[config.mk]
export PLATFORM = ihp-sg13g2
export DESIGN_NAME = seg_display_arbiter
export DESIGN_NICKNAME = d
export VERILOG_FILES = /design/src/rtl/display_arb_pkg.sv /design/src/rtl/seg_display_arbiter_picker.sv /design/src/rtl/seg_display_arbiter.sv
export SDC_FILE = /design/constraint.sdc
export NUM_CORES = 1
export LEC_CHECK = 0
export ABC_AREA = 1
export BUFFER_PORTS_ARGS = -buffer_cell sg13g2_buf_2
export CAP_MARGIN = 20
export CORE_ASPECT_RATIO = 0.9
export CORE_MARGIN = 20
export CORE_UTILIZATION = 62
export DETAILED_ROUTE_END_ITERATION = 8
export GPL_TIMING_DRIVEN = 0
export PLACE_DENSITY = 0.89
export SETUP_SLACK_MARGIN = 0.05
export SLEW_MARGIN = 0
export SYNTH_ARGS = -nofsm -noshare
export SYNTH_HDL_FRONTEND = slang
export SYNTH_SLANG_ARGS = --single-unit
[constraint.sdc]
create_clock -name clk -period 2.45 [get_ports clk]
set_input_delay 0.3675 -clock clk [delete_from_list [all_inputs] [get_ports clk]]
set_output_delay 0.3675 -clock clk [all_outputs]
set_load 0.02 [all_outputs]
[src/rtl/display_arb_pkg.sv]
`default_nettype none
// ---------------------------------------------------------------------------
// display_arb_pkg : shared types and constants for the 7-segment arbiter
// Revision 1.0
// ---------------------------------------------------------------------------
package display_arb_pkg;

  typedef enum logic [1:0] {
    IDLE = 2'd0,
    HOLD = 2'd1,
    GAP  = 2'd2
  } arb_state_e;

  localparam int DIGIT_W    = 4;
  localparam int CNT_W      = 24;
  localparam int HOLD_SHIFT = 10;

  // Nonzero selector scales by 2^HOLD_SHIFT; zero falls back to the default dwell.
  function automatic logic [CNT_W-1:0] dwell_limit(input logic [7:0]       sel,
                                                   input logic [CNT_W-1:0] dflt);
    if (sel != 8'd0)
      return {{(CNT_W-8-HOLD_SHIFT){1'b0}}, sel, {HOLD_SHIFT{1'b0}}};
    return dflt;
  endfunction

endpackage
`default_nettype wire

[src/rtl/seg_display_arbiter_picker.sv]
`default_nettype none
// ---------------------------------------------------------------------------
// rr_priority_picker : first active request at or after ptr, searching cyclically
// Revision 1.0
// ---------------------------------------------------------------------------
module rr_priority_picker #(
  parameter int NUM_REQ = 4,
  parameter int IDX_W   = 2
) (
  input  logic [NUM_REQ-1:0] req,
  input  logic [IDX_W-1:0]   ptr,
  output logic [NUM_REQ-1:0] onehot,
  output logic [IDX_W-1:0]   idx,
  output logic               valid
);

  int               j;
  logic [IDX_W-1:0] j_idx;

  always_comb begin
    onehot = '0;
    idx    = '0;
    valid  = 1'b0;
    j      = 0;
    j_idx  = '0;
    for (int k = 0; k < NUM_REQ; k++) begin
      j = int'(ptr) + k;
      if (j >= NUM_REQ) j = j - NUM_REQ;
      j_idx = IDX_W'(j);
      if (!valid && req[j_idx]) begin
        valid         = 1'b1;
        onehot[j_idx] = 1'b1;
        idx           = j_idx;
      end
    end
  end

endmodule
`default_nettype wire

[src/rtl/seg_display_arbiter.sv]
`default_nettype none
// ---------------------------------------------------------------------------
// seg_display_arbiter : round-robin sharing of one 7-segment digit with dwell + gap
// Revision 1.0
// ---------------------------------------------------------------------------
module seg_display_arbiter
  import display_arb_pkg::*;
#(
  parameter int          NUM_REQ     = 4,
  parameter logic [23:0] HOLD_CYCLES = 24'd10_000_000,
  parameter logic [23:0] GAP_CYCLES  = 24'd100_000
) (
  input  logic                       clk,
  input  logic                       reset,
  input  logic [NUM_REQ-1:0]         req,
  input  logic [DIGIT_W*NUM_REQ-1:0] req_digit,
  input  logic [7:0]                 hold_sel,
  output logic [NUM_REQ-1:0]         grant,
  output logic [NUM_REQ-1:0]         done,
  output logic [DIGIT_W-1:0]         disp_digit,
  output logic                       disp_blank,
  output logic                       busy
);

  localparam int IDX_W = $clog2(NUM_REQ);

  arb_state_e         state_q, state_d;
  logic [NUM_REQ-1:0] grant_q, grant_d;
  logic [NUM_REQ-1:0] done_q, done_d;
  logic [DIGIT_W-1:0] digit_q, digit_d;
  logic               blank_q, blank_d;
  logic [IDX_W-1:0]   ptr_q, ptr_d;
  logic [IDX_W-1:0]   owner_q, owner_d;
  logic [CNT_W-1:0]   cnt_q, cnt_d;
  logic [CNT_W-1:0]   limit_q, limit_d;

  logic [NUM_REQ-1:0] pick_onehot;
  logic [IDX_W-1:0]   pick_idx;
  logic               pick_valid;
  logic [DIGIT_W-1:0] owner_digit;
  logic [IDX_W-1:0]   ptr_after_owner;

  rr_priority_picker #(
    .NUM_REQ (NUM_REQ),
    .IDX_W   (IDX_W)
  ) u_picker (
    .req    (req),
    .ptr    (ptr_q),
    .onehot (pick_onehot),
    .idx    (pick_idx),
    .valid  (pick_valid)
  );

  always_comb begin
    owner_digit = '0;
    for (int i = 0; i < NUM_REQ; i++) begin
      if (owner_q == IDX_W'(i)) owner_digit = req_digit[i*DIGIT_W +: DIGIT_W];
    end
  end

  assign ptr_after_owner = (owner_q == IDX_W'(NUM_REQ - 1)) ? '0 : owner_q + IDX_W'(1);

  always_comb begin
    state_d = state_q;
    grant_d = grant_q;
    done_d  = '0;
    digit_d = digit_q;
    blank_d = blank_q;
    ptr_d   = ptr_q;
    owner_d = owner_q;
    cnt_d   = cnt_q;
    limit_d = limit_q;

    unique case (state_q)
      IDLE: begin
        if (pick_valid) begin
          state_d = HOLD;
          grant_d = pick_onehot;
          owner_d = pick_idx;
          cnt_d   = '0;
          limit_d = dwell_limit(hold_sel, HOLD_CYCLES);
          blank_d = 1'b0;
        end
      end
      HOLD: begin
        // Expiry takes precedence so a release on the last cycle still earns done.
        if (cnt_q == limit_q || !req[owner_q]) begin
          if (cnt_q == limit_q) done_d = grant_q;
          state_d = (GAP_CYCLES == '0) ? IDLE : GAP;
          grant_d = '0;
          blank_d = 1'b1;
          cnt_d   = '0;
          ptr_d   = ptr_after_owner;
        end else begin
          cnt_d   = cnt_q + CNT_W'(1);
          digit_d = owner_digit;
        end
      end
      GAP: begin
        if (cnt_q == GAP_CYCLES - 24'd1) begin
          state_d = IDLE;
          cnt_d   = '0;
        end else begin
          cnt_d = cnt_q + CNT_W'(1);
        end
      end
      default: begin
        state_d = IDLE;
        grant_d = '0;
        blank_d = 1'b1;
        cnt_d   = '0;
      end
    endcase
  end

  always_ff @(posedge clk) begin
    if (reset) begin
      state_q <= IDLE;
      grant_q <= '0;
      done_q  <= '0;
      digit_q <= '0;
      blank_q <= 1'b1;
      ptr_q   <= '0;
      owner_q <= '0;
      cnt_q   <= '0;
      limit_q <= '0;
    end else begin
      state_q <= state_d;
      grant_q <= grant_d;
      done_q  <= done_d;
      digit_q <= digit_d;
      blank_q <= blank_d;
      ptr_q   <= ptr_d;
      owner_q <= owner_d;
      cnt_q   <= cnt_d;
      limit_q <= limit_d;
    end
  end

  assign grant      = grant_q;
  assign done       = done_q;
  assign disp_digit = digit_q;
  assign disp_blank = blank_q;
  assign busy       = (state_q != IDLE);

endmodule
`default_nettype wire

# Word-level counts from Yosys, hierarchy flattened
# Index checks and enable logic that the tools add are counted.
[classes]
add_sub_neg = 9
n_lt_le_gt_ge = 13
n_eq_ne = 10
n_mux = 58
bitwise = 7
reduce_logical = 22
[ops]
columns = ["cell", "count"]
rows = [
  ["24-bit 2-to-1 mux", 5],
  ["24-bit case mux with 3 select lines", 1],
  ["4-bit 2-to-1 mux", 10],
  ["24-bit by 1-bit adder with 24-bit output, second input constant", 1],
  ["24-bit by 17-bit == test with 1-bit output, second input constant", 1],
  ["24-bit == test", 1],
  ["2-bit 2-to-1 mux", 12],
  ["1-bit 2-to-1 mux", 18],
  ["2-bit by 3-bit < comparator with 1-bit output, second input constant", 5],
  ["4-bit bitwise OR", 3],
  ["4-bit case mux with 3 select lines", 1],
  ["1-bit binary-select mux with 2-bit select", 5],
  ["3-bit greater-or-equal comparator, second input constant", 3],
  ["1-bit demux with 2-bit select", 4],
  ["2-bit by 1-bit greater-or-equal comparator with 1-bit output, second input constant", 4],
  ["8-bit nonzero test", 1],
  ["2-bit by 1-bit subtractor with 2-bit output, second input constant", 4],
  ["1-bit logical AND", 7],
  ["2-bit by 2-bit adder with 3-bit output, second input constant", 2],
  ["2-bit == test, second input constant", 3],
  ["2-bit != test, second input constant", 3],
  ["2-bit case mux with 3 select lines", 1],
  ["2-bit AND reduction", 3],
  ["3-bit AND reduction", 2],
  ["11 further kinds", 19],
]
[word_totals]
register_bits = 67
inputBits = 30
output_inout_bits = 14

# Logic depth before layout (Yosys ltp)
# Gate-level depths: netlist (run 1).
[depth]
depth_word = 17
depth_mapped = 15
ltp_nobuf = 13

# Hierarchy
# Synthesis (run 1) repeated with hierarchy kept, for this count alone.
[unflattened]
hier_cells = 407
hier_area_um2 = 5598.7
[by_module_without_submodules]
columns = ["mod", "instances", "cells_each", "area_per_inst_um2", "seq_area_each_um2"]
rows = [
  ["seg_display_arbiter", 1, 316, 4778.7, 2547.4],
  ["rr_priority_picker", 1, 91, 820.0, 0.0],
]

# Worst setup path before layout (run 1)
# OpenSTA, ideal clock, no wires.
[synth_timing]
kind = "input port to flip-flop"
from = "input req[3]"
to = "register cnt_q[22]"
setup_ns = 0.118
arrival_ns = 1.447
t_required_ns = 2.332
slack_ns = 0.884
stages = 12
path_buffers = 1
cell_sequence = "inv_1 -> o21ai_1 -> nor2_1 -> nand3_1 -> buf_4 -> nand4_1 -> nor3_2 -> nand4_1 -> nor3_2 -> nand3_1 -> nand2_1 -> nor2_1"
[synth_between]
elab_chain_len = 13
word_cells_on_any_way = 25
classes_between = "1 x eq/ne; 16 x mux; 8 x reduce/logical"
[synth_rtl]
columns = ["element", "line", "rtl"]
rows = [
  ["start, declared", "seg_display_arbiter.sv:15", "input logic [NUM_REQ-1:0] req,"],
  ["1-bit binary-select mux with 2-bit select", "seg_display_arbiter_picker.sv:30", "if (!valid && req[j_idx]) begin"],
  ["1-bit 2-to-1 mux (not written as such)", "seg_display_arbiter_picker.sv:30", ""],
  ["1-bit 2-to-1 mux", "seg_display_arbiter_picker.sv:30", ""],
  ["1-bit logical NOT", "seg_display_arbiter_picker.sv:30", ""],
  ["1-bit logical AND", "seg_display_arbiter_picker.sv:30", ""],
  ["1-bit 2-to-1 mux", "seg_display_arbiter_picker.sv:30", ""],
  ["1-bit logical NOT", "seg_display_arbiter_picker.sv:30", ""],
  ["1-bit logical AND", "seg_display_arbiter_picker.sv:30", ""],
  ["1-bit 2-to-1 mux", "seg_display_arbiter_picker.sv:30", ""],
  ["1-bit logical NOT", "seg_display_arbiter_picker.sv:30", ""],
  ["1-bit logical AND", "seg_display_arbiter_picker.sv:30", ""],
  ["1-bit 2-to-1 mux", "seg_display_arbiter_picker.sv:30", ""],
  ["2-bit != test (no line)", "--", ""],
  ["end signal, assigned", "seg_display_arbiter.sv:135", "cnt_q <= cnt_d;"],
  ["end, declared", "seg_display_arbiter.sv:34", "logic [CNT_W-1:0] cnt_q, cnt_d;"],
]
# Parallel ways exist; a longest one is shown, timed or not. The select of a mux whose other input is x is not followed.
# A chain may end at the register's enable or synchronous reset.

# Worst setup path after layout (run 1)
[layout_timing]
from = "register ptr_q[0]"
to = "register cnt_q[13]"
[layout_between]
elab_chain_len = 15
word_cells_on_any_way = 34
classes_between = "7 x add/sub; 4 x order compare; 1 x eq/ne; 16 x mux; 6 x reduce/logical"
[layout_rtl]
columns = ["element", "line", "rtl"]
rows = [
  ["start, declared", "seg_display_arbiter.sv:32", "logic [IDX_W-1:0] ptr_q, ptr_d;"],
  ["start signal, assigned", "seg_display_arbiter.sv:133", "ptr_q <= ptr_d;"],
  ["branches (longest 13 deep; another with 2-bit by 1-bit adder with 3-bit output)", "--", ""],
  ["1-bit 2-to-1 mux *", "seg_display_arbiter_picker.sv:30", ""],
  ["2-bit != test (no line) *", "--", ""],
]
# Every way passes the cells marked *. The select of a mux whose other input is x is not followed.

==> impl_metrics.toml, run 1 <==
[drt]
wl_metal3_um = 4470
wl_metal4_um = 288
wirelength_metal2_um = 5070
wl_um = 9820
wl_per_cell_um = 20.1
drc_errors = 0
num_vias = 2708
antenna_left = 0
first_pass_iters = 4
drt_iter0_drc = 135
vias_per_cell = 5.54

[critical_path]
reg2reg_slack_ns = 0.29
crit_required_ns = 2.54
arrival_ns = 2.25
critPathCaptureType = "register"
r2r_end = "cnt_q[13]"
ff2ff_path_depth = 14
crit_path_start_kind = "register"
r2r-start = "ptr_q[0]"
critical_path_class = "register to register"
cp_max_fo = 8

[clocking]
cts_hold_buf = 0
clkSinkCount = 52
cts_setup_buffers = 0
numCtsBuffers = 9
clock_latency_ns = 0.24
htreeDepth = 3
cts-root-buf = "buf_4"
ctsResizeCount = 0
cts_tree = "done"
clk_path_buf_depth = 2
clkTransAtPathRegs_ns = 0.05

[synth]
synth_cell_type_count = 28
synthCells = 373
synthesis.area_sq_mm = 0.00529
avgSynthCellArea_sq_um = 14.2
ys_seq_area_share_pct = 48.2
ys.warnings.count = 1
ys_ff_latch = 52

[placed_design]
dp_hpwl_um = 8040
placed_cell_area_sq_mm = 0.00611
place_congestion = 0.551
numPortBuffers = 43

[cells_and_area]
antennaDiodeCount = 0
nNetsFinal = 517
final_cell_area_sq_mm = 0.00627
final_common_cell = "inv_1"
fillers = 373
final_cell_mix = "inv_1 (59), nor2_1 (58), dfrbpq_1 (52), tiehi (52), buf_2 (43)"
syn2layout_area_growth_pct = 18.5
drive_gt1_share_pct = 13.3

[global_route]
grt_max_degree = 9
grt.busiest_layer = "Metal2"
track_usage_pct = 8.15
grt.metal3_usage_pct = 13.2
grt_pass1_wl_um = 16300
grt_overflow = 0
use_metal4_pct = 0.0831
grtUsagemetal2_pct = 20.4
grt_pass1_vias = 2756
antenna_found_initial = 0

[power]
leakage_nw = 139
ir_drop_v = 0.0108
power-per-cell-area_mw_per_mm2 = 394

[die]
die_area_sq_mm = 0.0175
die_x_um = 137
num_io_pins = 44
nWellTaps = 0
die_h_um = 128
core-area_sq_mm = 0.00806
start_util_pct = 65.6
rows = 22

[timing]
finalSetupViolations = 0
period_share_pct = 88.2
fanout_violations = 0
fin_tns_setup_ns = 0
final-hold-violation-count = 0
worst_slew_pin_slew_ns = 0.314
finalClockSkew_ns = 0.00504
fin_crit_ns = 2.16
slew_violations = 0
rsz0062_at_grt = "false"
slew_headroom_pct = 87.5
max_freq_mhz = 463

[min_path]
holdCritStartpoint = "grant[2]"
hold_path_end = "done[2]"
hold_path.class = "register to register"
min_path_cells = 2

[run]
maxCapViolCount = 0

[status]
status = "completed"
power breakdown:
group	internal, mW	total (mW)	switching [mW]
Sequential	1.34	1.41	0.0648
Clock	0.140	0.323	0.183
Combinational	0.271	0.738	0.467
Total	1.76	2.47	0.715
cell families (layout without fill, tap and decap cells):
kind of cell | after synthesis | after routing | share of synthesized area [%]
other | 1 | 52 | 0.137
AOI/OAI and AO/OA | 67 | 67 | 12.5
buffers and inverters | 64 | 129 | 8.06
and+or+nand+nor | 182 | 182 | 29.2
xor gates and xnor gates | 7 | 7 | 1.92
DFF | 52 | 52 | 48.2
layout make-up:
cell class	count	area, sq um	share of cell area (%)
timing repair buffer	52	455	7.27
clock inverter	4	21.8	0.347
buffer	9	127	2.03
tie	52	377	6.02
clock buffer	9	131	2.08
multi-input combinational	256	2310	36.8
sequential	52	2550	40.6
inverter	55	299	4.78
state kept, by name, summed over array words and instances, names as in the netlist:
register / count
disp_blank: 1
cnt_q: 24
limit_q: 9
state_q: 2
disp_digit: 4
ptr_q: 2
owner_q: 2
done: 4
grant: 4
synthesized netlist by cell type:
cell type  count  area [sq um]
a21o_1         2          25.4
a21oi_1       29           263
a221oi_1       5          72.6
a22oi_1       12           130
and2_1         3          27.2
buf_1          6          43.5
buf_16         1          45.4
buf_4          1          14.5
buf_8          1          23.6
dfrbpq_1      52          2550
inv_1         55           299
nand2_1       42           305
nand2_2        1          10.9
nand2b_1       2          18.1
nand2b_2       1          14.5
nand3_1       25           227
nand3b_1       1          12.7
nand4_1        8          87.1
nor2_1        58           421
nor2_2         4          43.5
nor2b_1        3          27.2
nor3_1        24           218
nor3_2         4          65.3
nor4_1         6          65.3
o21ai_1       19           172
tiehi          1          7.26
xnor2_1        2          29.0
xor2_1         5          72.6
worst max-delay path by stage:
stage | startpoint | endpoint | slack, ns | cells past startpoint
final | ptr_q[0] | cnt_q[13] | 0.29 | 14
after floorplan | req[3] | cnt_q[22] | 0.88 | 12
after global placement | req[3] | cnt_q[22] | 0.60 | 13
after global routing | ptr_q[0] | cnt_q[13] | 0.08 | 14
after CTS | ptr_q[0] | cnt_q[13] | 0.29 | 14
after detailed placement | req[3] | cnt_q[22] | 0.35 | 14
worst max-delay path, cell delays in order, from the launching register on:
cell      delay, ns
dfrbpq_1       0.22
buf_16         0.09
buf_8          0.06
buf_1          0.15
a21oi_1        0.10
nor2_1         0.15
nand3_1        0.11
buf_4          0.11
buf_1          0.16
nand3_1        0.10
nand2_1        0.10
buf_1          0.18
buf_1          0.15
buf_1          0.17
nor3_1         0.15
layer usage:
metal / part of all wire, % / vias to the layer above
Metal5: 0 / -
Metal4: 2.9 / 0
Metal3: 45 / 59
Metal2: 52 / 1182
Metal1: - / 1467
through the flow:
step / utilization (%) / power, mW / worst slack (ns) / std cells / hold slack, ns
finish: 77.7 / 2.47 / 0.289 / 489 / 0.291
global route: 77.7 / 2.61 / 0.0787 / 489 / 0.295
CTS: 77.7 / 2.47 / 0.287 / 489 / 0.292
detailed placement: 75.8 / 2.15 / 0.347 / 476 / 0.280
global placement: 75.0 / 2.11 / 0.600 / 467 / 0.272
floorplan: - / 1.93 / 0.884 / 424 / 0.274
No activity file was read; power rests on OpenSTA's default activity.
==> run 2: changes to the inputs <==
Settings changed: CTS_BUF_LIST set to sg13g2_buf_16.
==> run 2 against run 1 <==
  * Register-to-register slack is essentially flat
  * Sequential cell count is the same
  * Critical path depth is the same
  * Non-clock buffer count is the same
  * Worst setup slack gained 0.0084 ns
  * Maximum frequency grew 0.39%
  * Core utilization grew 3.4 points
  * Clock power grew 140%
  * Clock skew shrank 0.0012 ns
  * First-iteration DRC count shrank 5.9%
  * Routed wire length grew 3.1%
  * Largest power group unchanged
==> impl_metrics.toml, run 2 (same netlist as run 1, synthesis figures left out) <==
[status]
status = "completed"

[critical_path]
arrival_ns = 2.16
crit_top_cell = "buf_1"
crit_required_ns = 2.46
cp_num_cells = 14
ff2ff_path_depth = 14
cp_max_fo = 8
path_buf_inv = 8
cp_cell_sequence = "buf_16 > buf_8 > buf_1 > a21oi_1 > nor2_1 > nand3_1 > buf_4 > buf_1 > nand3_1 > nand2_1 > buf_1 > buf_1 > buf_1 > nor3_1"
max_stage_delay_ns = 0.21
crit_path_start_kind = "register"
slowest_stage = "dfrbpq_1"
cp_top_family = "buffers and inverters"
r2r_end = "cnt_q[12]"
critPathCaptureType = "register"
r2r-start = "ptr_q[0]"
reg2reg_slack_ns = 0.30
critical_path_class = "register to register"

[clocking]
cts_setup_buffers = 0
cts_tree = "done"
htreeDepth = 3
numCtsBuffers = 9
clkTransAtPathRegs_ns = 0.02
clkSinkCount = 52
clk_path_buf_depth = 2
cts-root-buf = "buf_16"
clock_latency_ns = 0.16
cts_hold_buf = 0
ctsResizeCount = 0

[cells_and_area]
nNetsFinal = 517
fin_cells = 489
antennaDiodeCount = 0
fillers = 337
largest_reg_flops = 24
largest-register = "cnt_q"
drive_gt1_share_pct = 13.3
post-route-util_pct = 81.2
syn2layout_area_growth_pct = 23.7
final_common_cell = "inv_1"
final_cell_mix = "inv_1 (59), nor2_1 (58), dfrbpq_1 (52), tiehi (52), buf_2 (43)"
reg_top3 = "cnt_q (24), limit_q (9)"

[timing]
fin_tns_setup_ns = 0
max_freq_mhz = 464
whs_ns = 0.284
fin_crit_ns = 2.15
final-hold-violation-count = 0
finalSetupViolations = 0
worst_slew_pin_slew_ns = 0.311
slew_headroom_pct = 87.6
period_share_pct = 87.9
finalClockSkew_ns = 0.00382
rsz0062_at_grt = "false"
fanout_violations = 0
slew_violations = 0

[drt]
first_pass_iters = 4
num_vias = 2783
wl_um = 10100
drc_errors = 0
wl_metal4_um = 287
vias_per_cell = 5.69
wirelength_metal2_um = 5330
wl_per_cell_um = 20.7
drt_iter0_drc = 127
wl_metal3_um = 4500
antenna_left = 0

[placed_design]
dpl.cell_count = 476
place_congestion = 0.551
numPortBuffers = 43
dp_hpwl_um = 8040

[global_route]
track_usage_pct = 8.31
grt_overflow = 0
antenna_found_initial = 0
grt_max_degree = 9
grt_pass1_vias = 2761
grt_pass1_wl_um = 16800

[die]
die_h_um = 128
core-area_sq_mm = 0.00806
die_x_um = 137
die_area_sq_mm = 0.0175
start_util_pct = 65.6
rows = 22
num_io_pins = 44
nWellTaps = 0

[min_path]
holdCritStartpoint = "grant[2]"
hold_path_end = "done[2]"
hold_path.class = "register to register"
min_path_cells = 2

[power]
ir_drop_v = 0.0112
power-per-cell-area_mw_per_mm2 = 450
leakage_nw = 134

[run]
maxCapViolCount = 0
[run 2: cell types whose count changed in the layout (fill, tap and decap cells not counted)]
cell	delta
buf_4	-9
buf_16	+9
[run 2: stage by stage]
stage          setup WS [ns]  total power, mW  instance area [sq um]
2_1_floorplan          0.884             1.93                   5660
3_3_place_gp           0.600             2.11                   6050
3_5_place_dp           0.347             2.15                   6110
4_1_cts                0.275             2.95                   6540
5_1_grt               0.0717             3.08                   6540
6_report               0.297             2.94                   6540
[run 2: layer usage]
layer	vias up	GRT usage, %	share of wire (%)
Metal1	1472	-	-
Metal2	1236	21.3	53
Metal3	73	13.1	44
Metal4	2	0.0831	2.8
Metal5	-	0	0.059
[run 2: worst max-delay path by stage]
stage / start / endpoint / slack, ns
CTS: ptr_q[0] / cnt_q[12] / 0.27
detailed placement: req[3] / cnt_q[22] / 0.35
global route: ptr_q[0] / cnt_q[12] / 0.07
finish: ptr_q[0] / cnt_q[12] / 0.30
global placement: req[3] / cnt_q[22] / 0.60
floorplan: req[3] / cnt_q[22] / 0.88
[run 2: cell type report]
class                      instances  area, sq um  area share (%)
inverter                          55          299            4.57
sequential                        52         2550            38.9
clock inverter                     4         21.8           0.333
multi-input combinational        256         2310            35.3
timing repair buffer              52          455            6.96
tie                               52          377            5.77
buffer                             9          127            1.94
clock buffer                       9          408            6.24
[run 2: worst register-to-register path, stage delays in order (launching register included)]
cell and delay (ns):
dfrbpq_1 0.21, buf_16 0.09, buf_8 0.06, buf_1 0.15
a21oi_1 0.10, nor2_1 0.15, nand3_1 0.12, buf_4 0.11
buf_1 0.15, nand3_1 0.09, nand2_1 0.10, buf_1 0.18
buf_1 0.15, buf_1 0.17, nor3_1 0.15
[run 2: power by group]
part           switching [mW]  internal [mW]
registers              0.0661           1.35
clock network           0.245          0.538
logic                   0.472          0.271
